<file path="config.mk">
export PLATFORM = asap7
export DESIGN_NAME = booth_mult_seq
export DESIGN_NICKNAME = d
export VERILOG_FILES = /design/src/rtl/booth_mult_seq.sv
export SDC_FILE = /design/constraint.sdc
export NUM_CORES = 1
export LEC_CHECK = 0
export BUFFER_PORTS_ARGS = -buffer_cell BUFx3_ASAP7_75t_R
export CELL_PAD_IN_SITES_DETAIL_PLACEMENT = 1
export CELL_PAD_IN_SITES_GLOBAL_PLACEMENT = 1
export CORE_ASPECT_RATIO = 0.8
export CORE_MARGIN = 3
export CORE_UTILIZATION = 44
export CORNER = BC
export CTS_CLUSTER_DIAMETER = 50
export DETAILED_ROUTE_END_ITERATION = 10
export PLACE_DENSITY_LB_ADDON = 0.05
export SYNTH_ARGS = -nofsm -noshare
export SYNTH_HDL_FRONTEND = slang
export SYNTH_SLANG_ARGS = --single-unit
</file>
<file path="constraint.sdc">
# times in ps, capacitances in fF
create_clock -name clk -period 440 [get_ports clk]
set_input_delay 0 -clock clk [delete_from_list [all_inputs] [get_ports clk]]
set_output_delay 0 -clock clk [all_outputs]
set_load 5 [all_outputs]
</file>
<file path="src/rtl/booth_mult_seq.sv">
// Sequential radix-4 Booth multiplier: one Booth digit retired per clock,
// with a start/ready/busy/done handshake and a signed/unsigned mode.
module booth_mult_seq #(
  parameter int WIDTH = 32
) (
  input  logic               clk,
  input  logic               clear_n,
  input  logic               start,
  input  logic               is_signed,
  input  logic [WIDTH-1:0]   multiplicand,
  input  logic [WIDTH-1:0]   multiplier,
  output logic               ready,
  output logic               busy,
  output logic               done,
  output logic [2*WIDTH-1:0] product
);

  localparam int EW = WIDTH + 2;
  localparam int AW = 2 * EW;
  localparam int N  = WIDTH / 2 + 1;
  localparam int CW = $clog2(N + 1);

  localparam logic [1:0] S_IDLE = 2'd0;
  localparam logic [1:0] S_CALC = 2'd1;
  localparam logic [1:0] S_DONE = 2'd2;

  logic [1:0]         r_state;
  logic [CW-1:0]      r_cnt;
  logic [AW-1:0]      r_acc;
  logic [EW-1:0]      r_a;
  logic               r_bprev;
  logic [2*WIDTH-1:0] r_product;

  logic [2:0]    w_trip;
  logic [EW-1:0] w_a2;
  logic [EW-1:0] w_term;
  logic [EW-1:0] w_sum;
  logic [AW-1:0] w_acc_next;
  logic [EW-1:0] w_a_ext;
  logic [EW-1:0] w_b_ext;

  // Two extension bits let unsigned operands run through the signed Booth path exactly.
  assign w_a_ext = {{2{is_signed & multiplicand[WIDTH-1]}}, multiplicand};
  assign w_b_ext = {{2{is_signed & multiplier[WIDTH-1]}}, multiplier};
  assign w_a2    = {r_a[EW-2:0], 1'b0};

  always_comb begin
    w_trip = {r_acc[1:0], r_bprev};
    case (w_trip)
      3'b001, 3'b010: w_term = r_a;
      3'b011:         w_term = w_a2;
      3'b100:         w_term = -w_a2;
      3'b101, 3'b110: w_term = -r_a;
      default:        w_term = '0;
    endcase
    w_sum      = r_acc[AW-1:EW] + w_term;
    w_acc_next = $signed({w_sum, r_acc[EW-1:0]}) >>> 2;
  end

  always_ff @(posedge clk or negedge clear_n) begin
    if (!clear_n) begin
      r_state   <= S_IDLE;
      r_cnt     <= '0;
      r_acc     <= '0;
      r_a       <= '0;
      r_bprev   <= 1'b0;
      r_product <= '0;
    end else begin
      case (r_state)
        S_IDLE, S_DONE: begin
          if (start) begin
            r_a     <= w_a_ext;
            r_acc   <= {{EW{1'b0}}, w_b_ext};
            r_bprev <= 1'b0;
            r_cnt   <= '0;
            r_state <= S_CALC;
          end else begin
            r_state <= S_IDLE;
          end
        end
        S_CALC: begin
          // N digit steps, then one more cycle to publish the product.
          if (r_cnt == CW'(N)) begin
            r_product <= r_acc[2*WIDTH-1:0];
            r_state   <= S_DONE;
          end else begin
            r_acc   <= w_acc_next;
            r_bprev <= r_acc[1];
            r_cnt   <= r_cnt + CW'(1);
          end
        end
        default: r_state <= S_IDLE;
      endcase
    end
  end

  assign ready   = (r_state == S_IDLE) || (r_state == S_DONE);
  assign busy    = (r_state == S_CALC);
  assign done    = (r_state == S_DONE);
  assign product = r_product;

endmodule
</file>
<file path="asap7_excerpts/config.mk">
# Some lines of asap7/config.mk
# The design's config.mk overrides what is set with ?=.
export DONT_USE_CELLS          = *x1p*_ASAP7* *xp*_ASAP7*
export DONT_USE_CELLS          += SDF* ICG*
export IO_PLACER_H             ?= M4
export IO_PLACER_V             ?= M5
export PLACE_DENSITY ?= 0.60
export MIN_ROUTING_LAYER       ?= M2
export MIN_CLK_ROUTING_LAYER   ?= M4
export MAX_ROUTING_LAYER       ?= M7
</file>
<file path="asap7_excerpts/tech.lef">
# Some lines of asap7/lef/asap7_tech_1x_201209.lef
LAYER M1
  TYPE ROUTING ;
  DIRECTION VERTICAL ;
  PITCH 0.036 ;
  WIDTH 0.018 ;
END M1
LAYER M2
  TYPE ROUTING ;
  DIRECTION HORIZONTAL ;
  WIDTH 0.018 ;
  PITCH 0.045 0.036 ;
END M2
LAYER M3
  TYPE ROUTING ;
  DIRECTION VERTICAL ;
  PITCH 0.036 ;
  WIDTH 0.018 ;
END M3
LAYER M4
  TYPE ROUTING ;
  DIRECTION HORIZONTAL ;
  PITCH 0.048 ;
  WIDTH 0.024 ;
END M4
LAYER M5
  TYPE ROUTING ;
  DIRECTION VERTICAL ;
  PITCH 0.048 ;
  WIDTH 0.024 ;
END M5
LAYER M6
  TYPE ROUTING ;
  DIRECTION HORIZONTAL ;
  PITCH 0.064 ;
  WIDTH 0.032 ;
END M6
LAYER M7
  TYPE ROUTING ;
  DIRECTION VERTICAL ;
  PITCH 0.064 ;
  WIDTH 0.032 ;
  TYPE ROUTING ;
  DIRECTION VERTICAL ;
END M7
# Some lines of asap7/lef/asap7sc7p5t_28_R_1x_220121a.lef
SITE asap7sc7p5t
  CLASS CORE ;
  SIZE 0.054 BY 0.270 ;
END asap7sc7p5t
</file>
<file path="asap7_excerpts/setRC.tcl">
# Some lines of asap7/setRC.tcl
# kohm/um and fF/um, for estimates until the routed wires are extracted.
set_layer_rc -layer M2 -resistance 4.62311E-02 -capacitance 1.84542E-01
set_layer_rc -layer M3 -resistance 3.63251E-02 -capacitance 1.53955E-01
set_layer_rc -layer M4 -resistance 2.03083E-02 -capacitance 1.89434E-01
set_layer_rc -layer M5 -resistance 1.93005E-02 -capacitance 1.71593E-01
set_layer_rc -layer M6 -resistance 1.18619E-02 -capacitance 1.76146E-01
set_layer_rc -layer M7 -resistance 1.25311E-02 -capacitance 1.47030E-01
set_wire_rc -signal -resistance 3.23151E-02 -capacitance 1.73323E-01
set_wire_rc -clock -resistance 5.13971E-02 -capacitance 1.44549E-01
</file>
<file path="asap7_excerpts/cells.lib">
/* Parts of the Liberty data used for synthesis and timing (excerpt, values as in the source).
   Cells: for some kinds of gate, the type with the most instances after synthesis of the first run.
   It also covers part of the worst setup path after layout of the first run. Some of that path's
   arcs have their delay table, in full. Of an arc's conditions, only those that set its delay on
   the path are kept. All files have the units and conditions of the first. Everything else is left
   out. */
/* asap7/lib/NLDM/asap7sc7p5t_AO_RVT_FF_nldm_211120.lib.gz */
library (asap7sc7p5t_AO_RVT_FF_nldm_211120) {
  delay_model : table_lookup;
  capacitive_load_unit (1,ff);
  leakage_power_unit : "1pW";
  time_unit : "1ps";
  voltage_unit : "1V";
  nom_temperature : 0;
  nom_voltage : 0.77;
  operating_conditions (PVT_0P77V_0C) {
    process : 1;
    temperature : 0;
    voltage : 0.77;
  }
  lu_table_template (delay_template_7x7_x1) {
    variable_1 : input_net_transition;
    variable_2 : total_output_net_capacitance;
  }
  cell (AO22x1_ASAP7_75t_R) {
    area : 0.13122;
    pin (Y) {
      direction : output;
      function : "(A1 * A2) + (B1 * B2)";
      timing () {
        related_pin : "B1";
        timing_sense : positive_unate;
        timing_type : combinational;
        when : "(!A1 * A2 * B2)";
        cell_rise (delay_template_7x7_x1) {
          index_1 ("5, 10, 20, 40, 80, 160, 320");
          index_2 ("0.72, 1.44, 2.88, 5.76, 11.52, 23.04, 46.08");
          values ( \
            "15.0232, 17.5319, 21.8635, 29.7533, 44.9648, 75.177, 135.505", \
            "15.9356, 18.4395, 22.7721, 30.6604, 45.8833, 76.0975, 136.427", \
            "17.6318, 20.1518, 24.5021, 32.4063, 47.6433, 77.8608, 138.187", \
            "20.0805, 22.6702, 27.0969, 35.1051, 50.3775, 80.5824, 140.914", \
            "23.6209, 26.2964, 30.7639, 38.8277, 54.1708, 84.5561, 144.872", \
            "27.8953, 30.7517, 35.4276, 43.6319, 59.0039, 89.3128, 149.851", \
            "32.1281, 35.3812, 40.4797, 49.0067, 64.6178, 94.9395, 155.468" \
          );
        }
      }
    }
    pin (A1) {
      direction : input;
      capacitance : 0.415121;
    }
    pin (A2) {
      direction : input;
      capacitance : 0.451093;
    }
    pin (B1) {
      direction : input;
      capacitance : 0.439486;
    }
    pin (B2) {
      direction : input;
      capacitance : 0.466129;
    }
  }
}
/* asap7/lib/NLDM/asap7sc7p5t_INVBUF_RVT_FF_nldm_220122.lib.gz */
library (asap7sc7p5t_INVBUF_RVT_FF_nldm_211120) {
  lu_table_template (delay_template_7x7_x1) {
    variable_1 : input_net_transition;
    variable_2 : total_output_net_capacitance;
  }
  cell (BUFx3_ASAP7_75t_R) {
    area : 0.08748;
    pin (Y) {
      direction : output;
      function : "A";
      timing () {
        related_pin : "A";
        timing_sense : positive_unate;
        timing_type : combinational;
        cell_rise (delay_template_7x7_x1) {
          index_1 ("5, 10, 20, 40, 80, 160, 320");
          index_2 ("1.44, 2.88, 5.76, 11.52, 23.04, 46.08, 92.16");
          values ( \
            "11.5991, 13.2707, 16.1685, 21.4832, 31.7658, 52.1587, 92.8633", \
            "13.1278, 14.7776, 17.6644, 22.9715, 33.2555, 53.6453, 94.3518", \
            "15.8255, 17.495, 20.3944, 25.6585, 35.9459, 56.3511, 97.0527", \
            "19.397, 21.1285, 24.0605, 29.4169, 39.6587, 60.0748, 100.767", \
            "24.01, 25.8579, 28.8689, 34.2457, 44.549, 64.9698, 105.804", \
            "29.7434, 31.8028, 35.0564, 40.4207, 50.6544, 71.1613, 111.883", \
            "36.184, 38.5544, 42.1955, 48.0169, 58.3653, 78.6883, 119.356" \
          );
        }
      }
    }
    pin (A) {
      direction : input;
      capacitance : 0.693513;
    }
  }
  cell (INVx1_ASAP7_75t_R) {
    area : 0.04374;
    leakage_power () {
      value : 32.6162;
    }
    pin (Y) {
      direction : output;
      function : "!A";
    }
    pin (A) {
      direction : input;
      capacitance : 0.683716;
    }
  }
}
/* asap7/lib/NLDM/asap7sc7p5t_OA_RVT_FF_nldm_211120.lib.gz */
library (asap7sc7p5t_OA_RVT_FF_nldm_211120) {
  cell (OA21x2_ASAP7_75t_R) {
    area : 0.10206;
    leakage_power () {
      value : 118.393;
    }
    pin (Y) {
      direction : output;
      function : "(A1 * B) + (A2 * B)";
    }
    pin (A1) {
      direction : input;
      capacitance : 0.618357;
    }
    pin (A2) {
      direction : input;
      capacitance : 0.64849;
    }
    pin (B) {
      direction : input;
      capacitance : 0.636321;
    }
  }
}
/* asap7/lib/NLDM/asap7sc7p5t_SIMPLE_RVT_FF_nldm_211120.lib.gz */
library (asap7sc7p5t_SIMPLE_RVT_FF_nldm_250407) {
  cell (NAND2x1_ASAP7_75t_R) {
    area : 0.08748;
    cell_leakage_power : 73.0228;
    leakage_power () {
      value : 73.0228;
    }
    pin (Y) {
      direction : output;
      function : "(!A) + (!B)";
    }
    pin (A) {
      direction : input;
      capacitance : 1.07898;
    }
    pin (B) {
      direction : input;
      capacitance : 1.08055;
    }
  }
}
/* asap7/lib/NLDM/asap7sc7p5t_SEQ_RVT_FF_nldm_220123.lib */
library (asap7sc7p5t_SEQ_RVT_FF_nldm_220123) {
  cell (DFFASRHQNx1_ASAP7_75t_R) {
    area : 0.37908;
    leakage_power () {
      value : 190.671;
    }
    pin (QN) {
      direction : output;
      function : "IQN";
    }
    pin (CLK) {
      direction : input;
      capacitance : 0.503152;
    }
    pin (D) {
      direction : input;
      capacitance : 0.623429;
    }
    pin (RESETN) {
      direction : input;
      capacitance : 0.802909;
    }
    pin (SETN) {
      direction : input;
      capacitance : 1.16446;
    }
    ff (IQN,IQNN) {
      clear : "!SETN";
      clocked_on : "CLK";
      next_state : "!D";
      preset : "!RESETN";
    }
  }
}
</file>
# The excerpt's cells in the synthesized netlist of the first run
# synth_cells_by_type
lib_cell	count	total_area_um2
DFFASRHQNx1	171	64.823
INVx1	132	5.774
NAND2x1	121	10.585
OA21x2	95	9.696
AO22x1	7	0.919
BUFx3	2	0.175
types not in the excerpt (37)	813	90.863
total	1341	182.833

# Worst setup path after layout of the first run, arc by arc
# Loads are pin plus wire capacitance. Wire resistance can move a delay away from a plain table lookup.
# layout_path_start
path_kind	flip-flop to flip-flop
launch_clock_arrival_ps	69.0
# layout_path_arcs
lib_cell	pins	edge_in_out	wire_delay_in_ps	input_slew_ps	load_cap_fF	cell_delay_ps	t_out_ps
DFFASRHQNx1	CLK -> QN	rise -> rise	0.0	12.1	3.41	50.0	119.1
AND4x1	A -> Y	rise -> rise	0.3	31.0	1.71	28.6	148.0
BUFx3	A -> Y	rise -> rise	0.2	16.8	15.50	26.2	174.4
XNOR2x2	B -> Y	rise -> fall	5.2	39.6	0.91	29.3	208.9
AO32x1	A3 -> Y	fall -> fall	0.1	7.6	2.56	27.9	236.9
NOR2x1	B -> Y	fall -> rise	0.4	18.0	3.16	16.3	253.7
XNOR2x2	B -> Y	rise -> rise	0.2	23.6	2.12	26.0	279.9
AND4x1	D -> Y	rise -> rise	0.1	11.3	2.47	28.4	308.5
AOI211x1	A1 -> Y	rise -> fall	0.4	21.1	3.21	24.4	333.3
OR5x1	E -> Y	fall -> fall	0.4	38.9	0.75	36.2	369.8
AND4x1	D -> Y	fall -> fall	0.1	11.5	1.77	16.9	386.8
OR5x1	E -> Y	fall -> fall	0.2	11.7	0.73	32.6	419.6
AND3x1	C -> Y	fall -> fall	0.1	11.2	1.16	14.6	434.2
XOR2x2	B -> Y	fall -> rise	0.1	8.3	0.52	23.2	457.5
AO22x1	B1 -> Y	rise -> rise	0.0	6.3	0.70	15.2	472.7
# layout_capture
t_arrival_ps	472.7
required_time_ps	481.1
slack_ps	8.4

==> metrics.txt, run 1 <==
cells after synthesis=1341; vias per inst=7.32; H-tree levels=4; Max stage delay on crit path=50 ps; HPWL Detailed=3.64 mm; largest area contributor in the netlist=DFFASRHQNx1; Mapped Avg Cell Area=0.136 um2; Fin Setup TNS=0 ps; R2R Path End=r_acc[50]; synthesis-to-layout area growth=26.7%; Critical path destination=r_acc[50]; Synth cell types=43; Crit Path Category=reg -> reg; Nets=1971; Post-Syn Area=183 um2; layout cell share with drive strength beyond 1=46.2%; sequential share of the synthesized area=35.5%; post-layout minimum cycle time=432 ps; root buffer cell=BUFx8; Total GRT Usage=8.83%; number of synthesized register bits=171; outcome=complete, no violations; largest net degree at the start of global routing=69; Hold Crit Class=in -> reg; Avg WL per Cell=2.54 um; Vias=14975; critical path fanouts, max=16; # IOs=135; DRC Markers=0; first-pass GRT wire length=7.85 mm; Reg2Reg Depth=14; Routed Antenna Nets=0; vias in the first global route=13746; CP max stage cell=DFFASRHQNx1; GPL Wtd Cong=0.590; clock buffer depth=2; number of clock sinks=171; die extent in y=24.2 um; setup slack, reg-to-reg=8 ps; relative slew slack=28.3%; DRT iter0 DRCs=328; final hold vios=0; core area=405 um2; most frequent cell after synthesis=DFFASRHQNx1; clock edge transition at the registers on the reported setup and hold paths=12 ps; # rows=66; Critical Path Most Common Cell=AND4x1; Worst Tran Pin Value=230 ps; die area=698 um2; top cells by count, synth=DFFASRHQNx1, INVx1, NAND2x1; fin crit share=98.1%; CTS tree=done; cts bufs inserted=17; Total Routed Length=5.20 mm; Hold Slack=0.695 ps; CP Cell Sequence=AND4x1 > BUFx3 > XNOR2x2 > AO32x1 > NOR2x1 > XNOR2x2 > AND4x1 > AOI211x1 > OR5x1 > AND4x1 > OR5x1 > AND3x1 > XOR2x2 > AO22x1; synth warn=1; startpoint types=flip-flop; antenna cells=0; Final setup viols=0; CP startpoint=r_a[0]; WP data arrival=473 ps; Peak Freq=2320 MHz; port buffer count=134; ys async rst share=100%; Worst EP required=481 ps; fin. max-slew vios=0; most area-consuming cells after synthesis=DFFASRHQNx1, XNOR2x2, NAND2x1; most used flip-flop cell after synthesis=DFFASRHQNx1; RSZ-0062 raised after global routing=no; Layout Skew=15.1 ps; Detailed Routing Iterations Pass 1=4; die width=28.8 um; post-synth top area share=35.5%; reg-to-reg critical path startpoint=r_a[0]; GR Overflow Total=0; starting density of the core=45.1%; latest clock arrival within the worst-skew pair=69 ps; # Max-Cap Violations=0; Crit. End Element=flip-flop
## flip-flops by register name, indices dropped and copies added (netlist names)
signal   count
r_acc       66
product     64
r_state      2
r_bprev      1
r_cnt        5
r_a         33
## layer usage
metal,vias up,GRT usage (%),wire [um]
M2,8541,21.3,2160
M5,4,1.79,139
M1,5617,-,-
M6,0,0,1
M7,-,0,0
M4,110,3.18,491
M3,703,16.7,2410
## cell type report
| cell class | instances | area [um2] |
|---|---|---|
| fill | 2974 | 173 |
| sequential | 171 | 64.8 |
| tie | 171 | 7.48 |
| inverter | 132 | 5.79 |
| tap | 132 | 3.85 |
| clock inverter | 6 | 0.816 |
| clock buffer | 25 | 6.63 |
| multi-input combinational | 943 | 105 |
| timing repair buffer | 466 | 37.2 |
## how the worst min path moves through the flow
stage                     start         end  slack (ps)  depth (start not counted)
6_report         multiplier[20]   r_acc[20]         0.7                          7
5_1_grt          multiplier[20]   r_acc[20]         0.7                          7
4_1_cts          multiplier[21]   r_acc[21]         0.3                          7
3_5_place_dp   multiplicand[25]     r_a[25]          14                          2
3_3_place_gp   multiplicand[19]     r_a[19]          14                          2
2_1_floorplan           clear_n  product[0]         -17                          0
## through the flow
step                      instances  setup WS [ps]  util, %  area [um2]
final                          2046           8.40     57.2         232
after global routing           2046         0.0377     57.2         232
after CTS                      2042           12.9     57.1         231
after detailed placement       1740           21.6     50.4         204
after global placement         1740           24.0     50.4         204
after floorplan                1511           17.2        -         190
## logic make-up (layout without fill, tap and decap cells)
kind of cell               after synthesis  after routing  synth area share (%)
and+or+nand+nor                        434            434                  22.1
AOI/OAI and AO/OA                      390            390                  25.3
buffers and inverters                  226            629                  7.11
DFF                                    171            171                  35.5
xor gates and xnor gates                89             89                  7.82
adders and majority gates               30             30                  2.19
other                                    1            171                0.0239
## cells in the final DEF (no fill, tap or decap), types with 41 or more instances in the layout
| cell type | n |
|---|---|
| AND3x1 | 53 |
| TIEHIx1 | 171 |
| AOI21x1 | 41 |
| OR3x1 | 49 |
| OA21x2 | 95 |
| NAND2x1 | 120 |
| NOR2x1 | 47 |
| AO21x1 | 87 |
| DFFASRHQNx1 | 171 |
| INVx1 | 131 |
| OR2x2 | 50 |
| XNOR2x2 | 71 |
| BUFx2 | 276 |
| OA211x2 | 58 |
| BUFx3 | 185 |
## what timing repair did
item	in CTS	in global routing
resized for setup	0	1
setup buffers	0	2
hold buffers	271	2
endpoints found under the hold margin	112	2
endpoints found under the setup margin	0	4
## critical path, delay by kind of cell (launching register included)
family / cells / cell delay, ps
AO/OA/AOI/OAI: 3 / 67
AND/OR/NAND/NOR: 7 / 174
XOR/XNOR: 3 / 78
flip-flops: 1 / 50
buffers and inverters: 1 / 26
Power of run 1 is left out: the tool's default activity adds up to more than one toggle a clock period on the data nets, which glitch-free logic cannot reach.
==> run 2, diff against run 1 <==
- CTS_BUF_LIST: default -> BUFx8_ASAP7_75t_R BUFx16f_ASAP7_75t_R
==> run 2 against run 1 <==
Against the previous run: non-clock buffer count down 2; maximum frequency up 1.4%; via count up 0.17%; setup slack better by 6.2 ps; die area unchanged; first-iteration DRC count down 2.7%; cell area down 0.41%; worst hold slack better by 1.9 ps; largest cell class unchanged.
==> metrics.txt, run 2 (synthesized netlist as in run 1, its figures left out) <==
Crit. End Element=flip-flop (unchanged); Total Routed Length=5.17 mm (was 5.20 mm); core area=405 um2 (unchanged); antenna cells=0 (unchanged); Peak Freq=2350 MHz (was 2320 MHz); cell area after layout=231 um2 (was 232 um2); M2 Wirelength=2.15 mm (was 2.16 mm); latest clock arrival within the worst-skew pair=66 ps (was 69 ps); critical path fanouts, max=16 (unchanged); startpoint types=flip-flop (unchanged); Largest register FFs=66 (unchanged); CTS tree=done (unchanged); # Max-Cap Violations=0 (unchanged); first-pass GRT wire length=7.84 mm (was 7.85 mm); largest net degree at the start of global routing=69 (unchanged); DRT iter0 DRCs=319 (was 328); RSZ-0062 raised after global routing=no (unchanged); placed cell areas=204 um2 (unchanged); clock edge transition at the registers on the reported setup and hold paths=12 ps (about the same); Worst Tran Pin Value=189 ps (was 230 ps); relative slew slack=41.0% (was 28.3%); clock buffer depth=2 (unchanged); sequential cell area=64.8 um2 (unchanged); Worst EP required=485 ps (was 481 ps); die extent in y=24.2 um (unchanged); # IOs=135 (unchanged); fin. max-slew vios=0 (unchanged); GR Overflow Total=0 (unchanged); synthesis-to-layout area growth=26.2% (was 26.7%); # rows=66 (unchanged); setup ws final=14.6 ps (was 8.40 ps); Layout Skew=10.8 ps (was 15.1 ps); Avg WL per Cell=2.53 um (was 2.54 um); most common library cell in the layout ignoring fill and taps=BUFx2 (unchanged); WP data arrival=470 ps (was 473 ps); setup slack, reg-to-reg=15 ps (was 8 ps); vias per inst=7.34 (was 7.32); most frequent cells in the layout=BUFx2, BUFx3, DFFASRHQNx1, TIEHIx1, INVx1 (unchanged); Nets=1969 (was 1971); Hold Crit Class=in -> reg (unchanged); vias in the first global route=13748 (was 13746); Detailed Routing Iterations Pass 1=4 (unchanged); layout cell share with drive strength beyond 1=46.0% (was 46.2%); root buffer cell=BUFx8 (unchanged); fin crit share=96.7% (was 98.1%); post-layout minimum cycle time=425 ps (was 432 ps); number of clock sinks=171 (unchanged); Total GRT Usage=8.82% (was 8.83%); fin cells=2044 (was 2046); cts bufs inserted=17 (unchanged); DRC Markers=0 (unchanged); Fin Setup TNS=0 ps (unchanged); hold_sp=multiplicand[3] (was multiplier[20]); GPL Wtd Cong=0.590 (unchanged); Placed Cells=1740 (unchanged); final hold vios=0 (unchanged); die area=698 um2 (unchanged); starting density of the core=45.1% (unchanged); Vias=15000 (was 14975); Largest Register=r_acc (unchanged); HPWL Detailed=3.64 mm (unchanged); Routed Antenna Nets=0 (unchanged); H-tree levels=4 (unchanged); Filler Cells Inserted=3000 (was 2974); CP startpoint=r_a[0] (unchanged); reg-to-reg critical path startpoint=r_a[0] (unchanged); Crit Path Category=reg -> reg (unchanged); multi-input logic area=105 um2 (unchanged); Final setup viols=0 (unchanged); pre-CTS setup slack=21.6 ps (unchanged); port buffer count=134 (unchanged); outcome=complete, no violations (unchanged); die width=28.8 um (unchanged); M3 routed WL=2.36 mm (was 2.41 mm); M4 WL=499 um (was 491 um)
-- run 2: cell count changes in the layout (fill, tap and decap cells not counted), sizes merged --
cell,previous run,this run
INV,137,144
BUF,491,482
-- run 2: per-stage QoR --
| step | hold WS (ps) | utilization [%] |
|---|---|---|
| finish | 2.59 | 56.9 |
| global route | 0.140 | 56.9 |
| CTS | 0.218 | 56.9 |
| detailed placement | 14.2 | 50.4 |
| global placement | 13.9 | 50.4 |
| floorplan | -16.9 | - |
-- run 2: final timing paths --
| path | end | cells after the start |
|---|---|---|
| max reg2reg | r_acc[66] | 14 |
| max in group asynchronous | product[32] | 6 |
| min in group asynchronous | product[4] | 6 |
| min | r_a[3] | 7 |
| max | r_acc[66] | 14 |
| min reg2reg | r_acc[11] | 1 |
-- run 2: per-layer routing --
| layer | track usage (%) | vias up | part of all wire, % |
|---|---|---|---|
| M4 | 3.16 | 120 | 9.7 |
| M3 | 16.7 | 756 | 46 |
| M1 | - | 5613 | - |
| M6 | 0 | 0 | 0 |
| M7 | 0 | - | 0 |
| M2 | 21.2 | 8509 | 42 |
| M5 | 2.00 | 2 | 3.0 |
-- run 2: worst max-delay path, cell delays in order, from the launching register on --
cell and delay [ps]:
DFFASRHQNx1 48, AND4x1 27, BUFx3 25, AND5x2 45
XNOR2x2 27, OA222x2 30, XNOR2x2 31, OR2x2 24
OR3x1 22, INVx1 13, NOR3x1 15, OA211x2 31
OA21x2 20, XOR2x2 23, AO21x1 13
-- run 2: timing repair --
item,4_1_cts,5_1_grt
hold buffers,271,1
endpoints found under the hold margin,112,1
setup buffers,0,1
endpoints found under the setup margin,0,2
resized for setup,0,1
-- run 2: layout make-up --
| cell class | count | share of cell area (%) |
|---|---|---|
| tie | 171 | 3.24 |
| sequential | 171 | 28.1 |
| inverter | 132 | 2.51 |
| clock inverter | 13 | 0.512 |
| clock buffer | 18 | 2.38 |
| timing repair buffer | 464 | 16.1 |
| multi-input combinational | 943 | 45.5 |
| tap | 132 | 1.67 |
Power of run 2 is left out for the same reason.
==> run 3, diff against run 2 <==
- CELL_PAD_IN_SITES_DETAIL_PLACEMENT: 1 -> default
- CELL_PAD_IN_SITES_GLOBAL_PLACEMENT: 1 -> default
- CORE_UTILIZATION: 44 -> 55
==> run 3 against run 2 <==
Against the previous run: register-to-register slack got worse by 3 ps; worst hold slack got worse by 0.30 ps; via count increased by 0.17%; critical path depth increased by 1; setup slack got worse by 2.8 ps; global-route usage increased by 0.32 points.
==> metrics.txt, run 3 (synthesized netlist as in run 1, its figures left out) <==
die width=26.4 um (was 28.8 um); Total Routed Length=4.58 mm (was 5.17 mm); clock edge transition at the registers on the reported setup and hold paths=13 ps (was 12 ps); fin crit share=97.3% (was 96.7%); M3 routed WL=2.08 mm (was 2.36 mm); fin cells=2019 (was 2044); Routed Antenna Nets=0 (unchanged); critical path fanouts, max=27 (was 16); most frequent cells in the layout=BUFx2, BUFx3, DFFASRHQNx1, TIEHIx1, INVx1 (unchanged); vias in the first global route=13365 (was 13748); final hold vios=0 (unchanged); Max stage delay on crit path=51 ps (was 48 ps); DRC Markers=0 (unchanged); # IOs=135 (unchanged); cts bufs inserted=17 (unchanged); antenna cells=0 (unchanged); Crit. End Element=flip-flop (unchanged); cell area after layout=230 um2 (was 231 um2); number of clock sinks=171 (unchanged); M4 WL=595 um (was 499 um); M2 Wirelength=1.77 mm (was 2.15 mm); Total GRT Usage=9.14% (was 8.82%); outcome=complete, no violations (unchanged); Filler Cells Inserted=1673 (was 3000); port buffer count=134 (unchanged); startpoint types=flip-flop (unchanged); Fin Setup TNS=0 ps (unchanged); # Max-Cap Violations=0 (unchanged); largest net degree at the start of global routing=69 (unchanged); Avg WL per Cell=2.27 um (was 2.53 um); GPL Wtd Cong=0.574 (was 0.590); HPWL Detailed=3.34 mm (was 3.64 mm); DRT iter0 DRCs=451 (was 319); layout cell share with drive strength beyond 1=45.7% (was 46.0%); Worst EP required=484 ps (was 485 ps); Crit Path Category=reg -> reg (unchanged); placed cell areas=203 um2 (was 204 um2); most common library cell in the layout ignoring fill and taps=BUFx2 (unchanged); vias per inst=7.44 (was 7.34); Final setup viols=0 (unchanged); CP max stage cell=DFFASRHQNx1 (unchanged); WP data arrival=472 ps (was 470 ps); fin. max-slew vios=0 (unchanged); Vias=15026 (was 15000); # rows=59 (was 66); first-pass GRT wire length=7.12 mm (was 7.84 mm); post-layout minimum cycle time=428 ps (was 425 ps); Detailed Routing Iterations Pass 1=4 (unchanged); relative slew slack=28.5% (was 41.0%); latest clock arrival within the worst-skew pair=65 ps (was 66 ps); Peak Freq=2330 MHz (was 2350 MHz); Nets=1957 (was 1969); RSZ-0062 raised after global routing=no (unchanged); CTS resizes=0 (unchanged); Post-CTS Setup Bufs=0 (unchanged); core area=324 um2 (was 405 um2); die extent in y=22.3 um (was 24.2 um); starting density of the core=56.4% (was 45.1%); Placed Cells=1721 (was 1740); Hold Crit Class=in -> reg (unchanged); die area=589 um2 (was 698 um2); synthesis-to-layout area growth=26.0% (was 26.2%); clock buffer depth=2 (unchanged); Largest register FFs=66 (unchanged); H-tree levels=4 (unchanged); CTS tree=done (unchanged); Worst Tran Pin Value=229 ps (was 189 ps); root buffer cell=BUFx8 (unchanged); Layout Skew=9.34 ps (was 10.8 ps); CP Cell Sequence=BUFx6f > INVx1 > BUFx3 > OA211x2 > OA211x2 > NAND2x2 > XNOR2x2 > AND4x1 > AOI211x1 > OR5x1 > AND4x1 > OR5x1 > AND3x1 > XOR2x2 > AO22x1 (was AND4x1 > BUFx3 > AND5x2 > XNOR2x2 > OA222x2 > XNOR2x2 > OR2x2 > OR3x1 > INVx1 > NOR3x1 > OA211x2 > OA21x2 > XOR2x2 > AO21x1); GR Overflow Total=0 (unchanged); Largest Register=r_acc (unchanged)
## run 3: cell types whose count changed in the layout (fill, tap and decap cells not counted)
cell / before / now
BUFx2: 272 / 266
INVx2: 5 / 1
BUFx8: 2 / 1
CKINVDCx5p33: 0 / 4
BUFx6f: 7 / 8
INVx5: 3 / 5
BUFx4f: 1 / 0
BUFx3: 184 / 178
## run 3: path summary, 6_finish.rpt
check	start	endpoint	slack (ps)	depth (start not counted)
worst max-delay path	r_acc[0]	r_acc[50]	12	15
worst min-delay path	multiplier[12]	r_acc[12]	2	7
worst max register to register	r_acc[0]	r_acc[50]	12	15
worst min register to register	r_acc[16]	r_acc[16]	43	1
max in group asynchronous	clear_n	r_a[7]	368	5
min in group asynchronous	clear_n	product[8]	7	6
## run 3: through the flow
| step | util (%) | setup slack [ps] | hold slack (ps) |
|---|---|---|---|
| floorplan | - | 17.2 | -16.9 |
| global placement | 62.7 | 26.6 | 13.9 |
| detailed placement | 62.7 | 22.7 | 14.1 |
| CTS | 71.1 | 10.9 | 0.0131 |
| global route | 71.1 | 1.50 | 0.414 |
| finish | 71.1 | 11.7 | 2.29 |
## run 3: what timing repair did
item                                   in CTS  in global routing
setup endpoints to repair                   0                  0
endpoints found under the hold margin     122                  0
hold buffers                              266                  0
## run 3: layer usage
layer  share of wire (%)  global-route usage [%]  vias up
M4                    13                    3.45      113
M7                     0                       0        -
M6                     0                       0        0
M3                    45                    16.9     1032
M2                    39                    22.2     8293
M5                   3.2                    2.22        0
M1                     -                       -     5588
## run 3: final cells by class
type / count / area (um2) / area share (%)
Clock buffer: 17 / 5.31 / 2.30
Clock inverter: 15 / 2.43 / 1.06
Inverter: 132 / 5.79 / 2.51
Multi-Input combinational cell: 943 / 105 / 45.6
Sequential cell: 171 / 64.8 / 28.1
Tap cell: 118 / 3.44 / 1.49
Tie cell: 171 / 7.48 / 3.25
Timing Repair Buffer: 452 / 36.1 / 15.7
## run 3: worst max-delay path: cells and delay by family, from the launching register on
| family | cells | cell delay (ps) |
|---|---|---|
| flip-flops | 1 | 51 |
| AND/OR/NAND/NOR | 6 | 140 |
| buffers and inverters | 3 | 70 |
| AO/OA/AOI/OAI | 4 | 93 |
| XOR/XNOR | 2 | 47 |
Power of run 3 is left out for the same reason.
